--- src/rtl/dec_rr_arbiter_pkg.sv ---
// Shared types and constants for the round-robin decoder arbiter.
package dec_rr_arbiter_pkg;

    localparam int SEL_W  = 5;
    localparam int HOLD_W = 8;

    typedef enum logic [1:0] {
        IDLE  = 2'd0,
        GRANT = 2'd1,
        GAP   = 2'd2
    } state_t;

    // Advance an index by one, wrapping at n rather than at 2**SEL_W.
    function automatic logic [SEL_W-1:0] wrap_inc(input logic [SEL_W-1:0] v, input int n);
        if (int'(v) >= n - 1) begin
            return '0;
        end
        return v + 1'b1;
    endfunction

endpackage

--- src/rtl/dec_rr_arbiter_if.sv ---
// Request/grant bundle between the requesters and the arbiter that feeds the decoder.
interface dec_rr_arbiter_if #(parameter int N = 32);
    import dec_rr_arbiter_pkg::*;

    logic [N-1:0]     req;
    logic [SEL_W-1:0] sel;
    logic             en;
    logic             busy;

    modport master (input req, output sel, output en, output busy);
    modport slave  (output req, input sel, input en, input busy);
endinterface

--- src/rtl/dec_rr_arbiter_rr_pick.sv ---
// Combinational round-robin pick: first set request at or after ptr, wrapping modulo N.
module rr_pick #(
    parameter int N = 32
) (
    input  logic [N-1:0] req,
    input  logic [4:0]   ptr,
    output logic [4:0]   winner,
    output logic         any
);
    logic [63:0] req_ext;
    logic [5:0]  idx;

    // Scan N positions starting at ptr; the first hit wins.
    always_comb begin
        req_ext        = '0;
        req_ext[N-1:0] = req;
        winner         = '0;
        any            = 1'b0;
        idx            = '0;
        for (int i = 0; i < N; i++) begin
            idx = {1'b0, ptr} + 6'(i);
            if (idx >= 6'(N)) begin
                idx = idx - 6'(N);
            end
            if (!any && req_ext[idx]) begin
                any    = 1'b1;
                winner = idx[4:0];
            end
        end
    end
endmodule

--- src/rtl/dec_rr_arbiter.sv ---
// Round-robin arbiter driving the select/enable of the shared 5-to-32 decoder.
module dec_rr_arbiter
    import dec_rr_arbiter_pkg::*;
#(
    parameter int N        = 32,
    parameter int MAX_HOLD = 8
) (
    input  logic              clk,
    input  logic              rst,
    dec_rr_arbiter_if.master  bus
);
    state_t            state_q, state_d;
    logic [SEL_W-1:0]  sel_q, sel_d;
    logic [SEL_W-1:0]  ptr_q, ptr_d;
    logic [HOLD_W-1:0] hold_cnt_q, hold_cnt_d;

    logic [SEL_W-1:0]  winner;
    logic              any_req;
    logic              own_req;
    logic              other_req;

    rr_pick #(.N(N)) u_pick (
        .req    (bus.req),
        .ptr    (ptr_q),
        .winner (winner),
        .any    (any_req)
    );

    // Split the request vector into the current holder and everyone else.
    always_comb begin
        own_req   = 1'b0;
        other_req = 1'b0;
        for (int i = 0; i < N; i++) begin
            if (5'(i) == sel_q) begin
                own_req = own_req | bus.req[i];
            end else begin
                other_req = other_req | bus.req[i];
            end
        end
    end

    // State and datapath registers; reset wins over any pending request.
    always_ff @(posedge clk) begin
        if (rst) begin
            state_q    <= IDLE;
            sel_q      <= '0;
            ptr_q      <= '0;
            hold_cnt_q <= '0;
        end else begin
            state_q    <= state_d;
            sel_q      <= sel_d;
            ptr_q      <= ptr_d;
            hold_cnt_q <= hold_cnt_d;
        end
    end

    // Next-state logic: grant, hold quota, preemption and the one-cycle gap.
    always_comb begin
        state_d    = state_q;
        sel_d      = sel_q;
        ptr_d      = ptr_q;
        hold_cnt_d = hold_cnt_q;
        case (state_q)
            IDLE: begin
                if (any_req) begin
                    state_d    = GRANT;
                    sel_d      = winner;
                    hold_cnt_d = '0;
                end
            end
            GRANT: begin
                if (!own_req) begin
                    state_d = GAP;
                    ptr_d   = wrap_inc(sel_q, N);
                end else if (hold_cnt_q == HOLD_W'(MAX_HOLD - 1)) begin
                    if (other_req) begin
                        state_d = GAP;
                        ptr_d   = wrap_inc(sel_q, N);
                    end else begin
                        hold_cnt_d = '0;
                    end
                end else begin
                    hold_cnt_d = hold_cnt_q + 1'b1;
                end
            end
            GAP: begin
                if (any_req) begin
                    state_d    = GRANT;
                    sel_d      = winner;
                    hold_cnt_d = '0;
                end else begin
                    state_d = IDLE;
                end
            end
            default: begin
                state_d = IDLE;
            end
        endcase
    end

    // Outputs come straight from flops, so req never reaches them combinationally.
    always_comb begin
        bus.sel  = sel_q;
        bus.en   = (state_q == GRANT);
        bus.busy = (state_q != IDLE);
    end
endmodule

--- src/flat_wrapper.sv ---
// flat-port wrapper written by rule: the top's interface ports become plain ports
module dec_rr_arbiter_flat import dec_rr_arbiter_pkg::*;
#(
    parameter int N        = 32,
    parameter int MAX_HOLD = 8
)
  (clk, rst, bus_req, bus_sel, bus_en, bus_busy);
  dec_rr_arbiter_if #(.N(N)) bus_i ();
  input  logic clk;
  input  logic rst;
  input wire logic [$bits(bus_i.req)-1:0] bus_req;
  output wire logic [$bits(bus_i.sel)-1:0] bus_sel;
  output wire logic [$bits(bus_i.en)-1:0] bus_en;
  output wire logic [$bits(bus_i.busy)-1:0] bus_busy;
  assign bus_i.req = bus_req;
  assign bus_sel = bus_i.sel;
  assign bus_en = bus_i.en;
  assign bus_busy = bus_i.busy;
  dec_rr_arbiter #(.N(N), .MAX_HOLD(MAX_HOLD)) u_core (.clk(clk), .rst(rst), .bus(bus_i));
endmodule
--- config.mk ---
export PLATFORM = ihp-sg13g2
export DESIGN_NAME = dec_rr_arbiter_flat
export DESIGN_NICKNAME = d
export VERILOG_FILES = /design/src/rtl/dec_rr_arbiter_pkg.sv /design/src/rtl/dec_rr_arbiter_if.sv /design/src/rtl/dec_rr_arbiter_rr_pick.sv /design/src/rtl/dec_rr_arbiter.sv /design/src/flat_wrapper.sv
export SDC_FILE = /design/constraint.sdc
export NUM_CORES = 1
export LEC_CHECK = 0
export BUFFER_PORTS_ARGS = -buffer_cell sg13g2_buf_2
export CAP_MARGIN = 20
export CORE_MARGIN = 25
export CORE_UTILIZATION = 50
export DETAILED_ROUTE_END_ITERATION = 16
export HOLD_SLACK_MARGIN = 0.05
export PLACE_DENSITY_LB_ADDON = 0.1
export SKIP_LAST_GASP = 1
export SLEW_MARGIN = 20
export SYNTH_ARGS = -nofsm -noshare
export SYNTH_HDL_FRONTEND = slang
export SYNTH_SLANG_ARGS = --single-unit
--- constraint.sdc ---
create_clock -name clk -period 6.22 [get_ports clk]
set_input_delay 0.933 -clock clk [delete_from_list [all_inputs] [get_ports clk]]
set_output_delay 0.933 -clock clk [all_outputs]
set_load 0.02 [all_outputs]
==> out/metrics.sh, run 1 <==
CLK_PATH_BUF_DEPTH=2
METAL4WIRELENGTH_MICRONS=4740
FLOORPLAN.DIE_AREA_SQ_UM=49900
WORST-SLEW-PIN-TRANSITION_PS=820
MAX_FREQ_MHz=250
CRITICALPATHCATEGORY='reg -> reg'
AREA_OF_THE_MAPPED_NETLIST_SQ_UM=15000
AREA_GROWTH_PCT=1.53
FINAL_CRITICAL_PATH_SETUP_SLACK_PS=2220
NUMBER_OF_HOLD_SLACK_VIOLATIONS_IN_THE_FINAL_TIMING_REPORT=0
GRT_ANTENNA_BEFORE_REPAIR=0
GRT_USE_TOTAL_PCT=12.3
MEAN_CELL_AREA_OF_THE_MAPPED_NETLIST_SQ_UM=12.1
RSZ_0062_RAISED_AFTER_GLOBAL_ROUTING='false'
CTS_MADE_BUFFERS=5
MAXSLEWHEADROOM_PCT=67.3
MULTI_INPUT_AREA_SQ_UM=12300
FINAL_ANTENNA_NET_COUNT=0
PLACE_CONGESTION=0.605
LONGEST_INDIVIDUAL_STAGE_DELAY_ON_THE_WORST_PATH_PS=420
PLACE.PORT_BUFFERS=40
CTS_HOLD_REPAIR.BUFFERS=0
REG2REG_SETUP_SLACK_PS=2220
SYNTH.YOSYS.SEQ_AREA_SHARE_PCT=6.52
WORSTPATHCELLLIST='buf_1 -> buf_1 -> buf_1 -> buf_1 -> mux2_1 -> mux4_1 -> mux2_1 -> a221oi_1 -> nand3_1 -> nor4_1 -> and4_1 -> a21oi_1 -> nand2b_1 -> nand3_1 -> xor2_1 -> nor2_1'
SYNTHESIS.YOSYS.WARNINGS=1
TIMING.FINAL.MAX_SLEW_VIOLATIONS=0
DRT_ITER0_MARKERS=1102
POST_CTS_RESIZE_COUNT=0
ANTENNA_CELLS=0
CTS-ROOT-BUF='sg13g2_buf_8'
GRT_START_MAX_NET_PINS=9
CRITICAL_PATH.MOST_COMMON_CELL='sg13g2_buf_1'
ROUTED_WL_MICRONS=48300
TAPCELL.INSERTED=0
TOTALPOWERFINAL_mW=2.47
IO_PINS=41
ROUTE.DETAILED.VIAS_PER_INST=7.89
DRV_FANOUT=0
POST_ROUTE_CELLS_DRIVE_ABOVE_1_SHARE_PCT=4.81
GRT_PASS1_VIAS=9672
CORE_AREA_SQ_UM=29400
CRITICAL_PATH_REQUIRED_PS=6240
HOLDWS_PS=302
DRTPASS1ITERATIONS=5
CLK_LATENCY_PS=140
ROUTE.DETAILED.DRC=0
INITIAL_UTILIZATION_PCT=51.1
SETUP_VIOL=0
DETAIL_ROUTE.WIRELENGTH.METAL2_MICRONS=20700
HTREE_LEVELS=2
NETLIST_INSTANCES=1237
FIN_CRIT_SH_PCT=64.4
TRITONCTS='built'
SETUP.WORST_PATH.START_CLASS='flip-flop'
CP_DATA_ARRIVAL_TIME_PS=4030
GRT_OVERFLOW=0
FINAL-SEQ-AREA_SQ_UM=980
NUM_VIAS=10200
FINALCLOCKSKEW_PS=1.66
POWER.DENSITY_CELL_AREA_nW_PER_UM2=162
DIE_HEIGHT_MICRONS=223
FINALNETCOUNT=1325
TIMING.CRITICAL_PATH.TO_TYPE='flip-flop'
STATIC_LEAK_nW=928
WL_PER_CELL_MICRONS=37.5
GRT_PASS1_WL_MICRONS=71600
DETAILROUTE.WIRELENGTH.METAL3_MICRONS=22600
POWER.IR.VDD_WORST_uV=3350
N_FILL_CELL=1837
YOSYS_REGISTER_BITS=20
DETAILEDPLACE.WORSTSLACK_PS=2310
DP.FINAL_HPWL_MICRONS=40000
POST_SYNTH_NUM_CELL_TYPES=39
CRITICAL-PATH-SLOWEST-CELL='sg13g2_a221oi_1'
CLOCK-SINKS=20
SETUP-TNS-FINAL_PS=0
CHIPWIDTH_MICRONS=223
FIN_CRIT_PS=4000
MAXCAPVIOLCOUNT=0
HP-CLASS='reg -> reg'
OUTCOME='finished, final reports clean'
UTILIZATION_PCT=51.9
CLKTRANSATPATHREGS_PS=30
ROWS=45
CP_MAX_FO=8
CTS.REPAIR_TIMING.SETUP_BUFFER_COUNT=0
## synth_stat cells
cell             instances  area share, %
sg13g2_nand2b_1         25            1.5
sg13g2_a21oi_1          65            3.9
sg13g2_and3_2            2           0.17
sg13g2_mux2_1          104             13
sg13g2_nor2b_1          42            2.5
sg13g2_inv_1            40            1.4
sg13g2_xor2_1            5           0.48
sg13g2_dfrbpq_1         20            6.5
sg13g2_nor3_1           40            2.4
sg13g2_nand3b_1         12            1.0
sg13g2_nor2_1          120            5.8
sg13g2_buf_2            26            1.6
sg13g2_nor4_1           25            1.8
sg13g2_and4_1           18            1.7
sg13g2_buf_8             8            1.3
sg13g2_nand2_1          84            4.1
sg13g2_and2_1           37            2.2
sg13g2_and3_1           14            1.2
sg13g2_or3_1             8           0.68
sg13g2_buf_4            17            1.6
sg13g2_mux4_1           54             14
sg13g2_or2_1            24            1.4
sg13g2_inv_2             1          0.048
sg13g2_inv_4             1          0.072
sg13g2_o21ai_1          99            6.0
sg13g2_or4_1             8           0.77
sg13g2_a21oi_2           1          0.097
sg13g2_a22oi_1          52            3.8
sg13g2_mux2_2            1           0.13
sg13g2_a21o_1           19            1.6
sg13g2_buf_1           111            5.4
sg13g2_nand4_1          19            1.4
sg13g2_nor2_2            1          0.072
sg13g2_xnor2_1          26            2.5
sg13g2_nor4_2            5           0.72
sg13g2_nor3_2            5           0.54
sg13g2_a221oi_1         37            3.6
sg13g2_nand3_1          60            3.6
sg13g2_tiehi             1          0.048
## routing by layer
metal	track usage, %	vias to the layer above	part of all wire, %
Metal2	28.6	4891	43
Metal3	20.6	601	47
Metal1	-	4651	-
Metal4	0.947	29	9.8
Metal5	0	-	0.54
## where the power goes
group | switching [mW] | internal, mW
Clock | 0.0329 | 0.0591
Combinational | 1.29 | 0.860
Sequential | 0.0190 | 0.202
Total | 1.34 | 1.12
## cell usage in the layout, fill, tap and decap left out, types with 2 or more instances in the layout
master           count
sg13g2_a21o_1       19
sg13g2_a21oi_1      65
sg13g2_a221oi_1     37
sg13g2_a22oi_1      52
sg13g2_and2_1       37
sg13g2_and3_1       14
sg13g2_and3_2        2
sg13g2_and4_1       18
sg13g2_buf_1       150
sg13g2_buf_2        40
sg13g2_buf_8         5
sg13g2_dfrbpq_1     20
sg13g2_inv_1        40
sg13g2_mux2_1      104
sg13g2_mux4_1       54
sg13g2_nand2_1      84
sg13g2_nand2b_1     25
sg13g2_nand3_1      60
sg13g2_nand3b_1     12
sg13g2_nand4_1      19
sg13g2_nor2_1      120
sg13g2_nor2b_1      42
sg13g2_nor3_1       40
sg13g2_nor3_2        5
sg13g2_nor4_1       25
sg13g2_nor4_2        5
sg13g2_o21ai_1      99
sg13g2_or2_1        24
sg13g2_or3_1         8
sg13g2_or4_1         8
sg13g2_tiehi        20
sg13g2_xnor2_1      26
sg13g2_xor2_1        5
## metrics by stage
step,instances,instance area [sq um]
after global routing,1289,15300
after global placement,1284,15100
after floorplan,1256,15200
final,1289,15300
after CTS,1289,15300
after detailed placement,1284,15100
## path summary, 6_finish.rpt
kind / cells after the start / to / startpoint
max: 16 / u_core.hold_cnt_q[5] / u_core.ptr_q[1]
min: 2 / u_core.ptr_q[2] / u_core.ptr_q[2]
max reg2reg: 16 / u_core.hold_cnt_q[5] / u_core.ptr_q[1]
min reg2reg: 2 / u_core.ptr_q[2] / u_core.ptr_q[2]
## cells by family (layout without fill, tap and decap cells)
logic type,after synthesis,after routing,synth area share [%]
other,1,20,0.0483
flip-flops,20,20,6.52
buffers and inverters,204,237,11.4
XOR/XNOR,31,31,3.00
AO/OA/AOI/OAI,273,273,18.9
multiplexers,159,159,26.4
AND/OR/NAND/NOR,549,549,33.7
## flip-flops by register name, summed over array words and instances (netlist names)
register	flops
u_core.ptr_q	5
u_core.hold_cnt_q	8
u_core.state_q	2
u_core.bus.sel	5
## critical path: cells and delay by family (launching register included)
kind            cells  cell delay, ps
compound gates      2             550
flops               1             220
xor+xnor            1             150
mux                 3             760
simple gates        6            1140
buf+inv             4            1050
## cell type report
| type | instances | share of cell area (%) |
|---|---|---|
| timing repair buffer | 190 | 9.51 |
| sequential | 20 | 6.42 |
| clock buffer | 5 | 0.773 |
| multi-input combinational | 1012 | 80.8 |
| tie | 20 | 0.951 |
| inverter | 42 | 1.55 |
(Power assumes the default switching activity.)
==> run 2: changes to the inputs <==
==> constraint.sdc (replaced) <==
create_clock -name clk -period 3.3 [get_ports clk]
set_input_delay 0.495 -clock clk [delete_from_list [all_inputs] [get_ports clk]]
set_output_delay 0.495 -clock clk [all_outputs]
set_load 0.02 [all_outputs]
==> run 2 against run 1 <==
Effect of this change: worst setup slack worse by 2100 ps; combinational power increased by 94%; non-clock buffer count increased by 49; cell area is 2.8% higher; via count increased by 2.6%; global-route usage rose by 0.091 points; sequential power up 95%; clock skew decreased by 0.87 ps.
==> out/metrics.sh, run 2 (synthesis results as in run 1) <==
GRT_ANTENNA_BEFORE_REPAIR=0  # unchanged
DRV_FANOUT=0  # unchanged
STATIC_LEAK_nW=908  # -2.2%
TAPCELL.INSERTED=0  # unchanged
KIND_OF_CELL_WITH_THE_HIGHEST_COMBINED_DELAY_ON_THE_CRITICAL_PATH='simple AND/OR/NAND/NOR gates'
RSZ_0062_RAISED_AFTER_GLOBAL_ROUTING='false'
POWER.IR.VDD_WORST_uV=5560  # +66%
DETAIL_ROUTE.WIRELENGTH.METAL2_MICRONS=20500  # -0.93%
LARGEST_REGISTER_FFS=8  # unchanged
N_FILL_CELL=1814  # -1.3%
REGMOSTFLOPS='u_core.hold_cnt_q'
ANTENNA_CELLS=0  # unchanged
CRITICAL_PATH.MOST_COMMON_CELL='sg13g2_buf_1'
SETUP-TNS-FINAL_PS=0  # unchanged
FINALCLOCKSKEW_PS=0.788  # -0.873 ps
WORSTPATHCELLLIST='buf_2 -> buf_1 -> buf_1 -> mux2_1 -> nor2_1 -> nor4_1 -> mux4_1 -> or2_1 -> nor4_2 -> buf_1 -> and3_2 -> a22oi_1 -> a21o_1 -> nand4_1 -> nor3_1 -> a21oi_1'
POST_ROUTE_CELLS_DRIVE_ABOVE_1_SHARE_PCT=6.73  # +1.9 points
MAX_FREQ_MHz=317  # +27%
PLACE_INST=1333  # +3.8%
NUMBER_OF_HOLD_SLACK_VIOLATIONS_IN_THE_FINAL_TIMING_REPORT=0  # unchanged
MOSTFREQUENTLAYOUTCELLS='sg13g2_buf_1 (171), sg13g2_nor2_1 (120), sg13g2_mux2_1 (104)'
CP_MAX_FO=8  # unchanged
AREA_GROWTH_PCT=4.41
LAYOUT_CELLS_EXCL_FILL=1338  # +3.8%
MULTI_INPUT_AREA_SQ_UM=12300  # unchanged
DRTPASS1ITERATIONS=4  # -1
HTREE_LEVELS=2  # unchanged
DRT_ITER0_MARKERS=986  # -11%
DETAILEDPLACE.WORSTSLACK_PS=222  # -2090 ps
GRT_USE_TOTAL_PCT=12.4  # +0.091 points
CRITICAL_PATH_REQUIRED_PS=3310  # -2930 ps
MAXSLEWHEADROOM_PCT=81.9  # +15 points
SETUP.WORST_PATH.START_CLASS='flip-flop'
SETUP_VIOL=0  # unchanged
WL_PER_CELL_MICRONS=36.7  # -2.1%
GRT_OVERFLOW=0  # unchanged
TIMING.FINAL.MAX_SLEW_VIOLATIONS=0  # unchanged
ROWS=45  # unchanged
ROUTE.DETAILED.VIAS_PER_INST=7.80  # -1.1%
CRITICALPATHCATEGORY='reg -> reg'
GRT_PASS1_VIAS=9871  # +2.1%
TRITONCTS='built'
PLACE.PORT_BUFFERS=40  # unchanged
CTS_HOLD_REPAIR.BUFFERS=0  # unchanged
CTS.REPAIR_TIMING.SETUP_BUFFER_COUNT=0  # unchanged
TIMING.CRITICAL_PATH.TO_TYPE='flip-flop'
DP.FINAL_HPWL_MICRONS=41100  # +2.8%
METAL4WIRELENGTH_MICRONS=5200  # +9.7%
GRT_START_MAX_NET_PINS=9  # unchanged
CORE_AREA_SQ_UM=29400  # unchanged
FINAL_ANTENNA_NET_COUNT=0  # unchanged
CLK_PATH_BUF_DEPTH=2  # unchanged
CLKTRANSATPATHREGS_PS=30  # about the same
POWER.DENSITY_CELL_AREA_nW_PER_UM2=305  # +89%
FIN_CRIT_SH_PCT=95.5  # +31 points
CP_DATA_ARRIVAL_TIME_PS=3160  # -870 ps
CTS_MADE_BUFFERS=5  # unchanged
FLOORPLAN.DIE_AREA_SQ_UM=49900  # unchanged
UTILIZATION_PCT=53.4  # +1.5 points
FIN_CRIT_PS=3150  # -854 ps
FINAL_CRITICAL_PATH_SETUP_SLACK_PS=149  # -2070 ps
WORST-SLEW-PIN-TRANSITION_PS=453  # -367 ps
CRITICAL-PATH-SLOWEST-CELL='sg13g2_nor4_1'
OUTCOME='finished, final reports clean'
FINALNETCOUNT=1374  # +3.7%
DIE_HEIGHT_MICRONS=223  # unchanged
CP.BUFFERS_INVERTERS=4  # unchanged
GRT_PASS1_WL_MICRONS=71900  # +0.48%
ROUTE.DETAILED.DRC=0  # unchanged
HP-CLASS='reg -> reg'
CTS-ROOT-BUF='sg13g2_buf_8'
MAXCAPVIOLCOUNT=0  # unchanged
CLOCK-SINKS=20  # unchanged
TOTALPOWERFINAL_mW=4.78  # +94%
DETAILROUTE.WIRELENGTH.METAL3_MICRONS=23000  # +1.7%
PLACE_CONGESTION=0.600  # -0.88%
MOSTFREQUENTLAYOUTCELL='sg13g2_buf_1'
ROUTED_WL_MICRONS=49100  # +1.6%
CLK_LATENCY_PS=140  # about the same
FINAL-SEQ-AREA_SQ_UM=980  # unchanged
IO_PINS=41  # unchanged
INITIAL_UTILIZATION_PCT=51.1  # unchanged
CHIPWIDTH_MICRONS=223  # unchanged
LONGEST_INDIVIDUAL_STAGE_DELAY_ON_THE_WORST_PATH_PS=410  # about the same
NUM_VIAS=10400  # +2.6%
run 2: worst paths after layout:
kind	slack [ps]	cells after the start	end	startpoint
worst min-delay path	330	2	u_core.hold_cnt_q[7]	u_core.hold_cnt_q[7]
worst min register to register	330	2	u_core.hold_cnt_q[7]	u_core.hold_cnt_q[7]
worst max-delay path	150	16	u_core.bus.sel[2]	u_core.ptr_q[2]
worst max register to register	150	16	u_core.bus.sel[2]	u_core.ptr_q[2]
run 2: cell type report:
class | count | share of cell area, %
sequential | 20 | 6.25
inverter | 42 | 1.50
tie | 20 | 0.925
clock buffer | 5 | 0.752
timing repair buffer | 239 | 12.0
multi-input combinational | 1012 | 78.6
run 2: through the flow:
stage               hold WS, ps  instance area (sq um)
detailed placement          314                  15600
finish                      325                  15700
CTS                         322                  15700
global placement            318                  15600
floorplan                   288                  15200
global route                338                  15700
run 2: metal layers:
layer | part of all wire [%] | up-vias | global-route usage [%]
Metal5 | 0.80 | - | 0.171
Metal4 | 11 | 31 | 1.19
Metal3 | 47 | 653 | 20.7
Metal2 | 42 | 5008 | 28.4
Metal1 | - | 4746 | -
run 2: repair_timing:
action	CTS	global route
setup endpoints to repair	0	2
resized for setup	0	1
hold endpoints to repair	0	0
run 2: where the power goes:
part	total, mW	switching (mW)	internal, mW
clock	0.171	0.0592	0.111
sequential	0.431	0.0498	0.381
combinational	4.18	2.49	1.69
run 2: worst reg2reg max path: stages, from the launching register on:
cell             delay, ps
sg13g2_dfrbpq_1        310
sg13g2_buf_2           170
sg13g2_buf_1           220
sg13g2_buf_1           210
sg13g2_mux2_1          170
sg13g2_nor2_1           60
sg13g2_nor4_1          410
sg13g2_mux4_1          320
sg13g2_or2_1           130
sg13g2_nor4_2           70
sg13g2_buf_1           160
sg13g2_and3_2          140
sg13g2_a22oi_1         110
sg13g2_a21o_1          160
sg13g2_nand4_1         120
sg13g2_nor3_1          170
sg13g2_a21oi_1         100
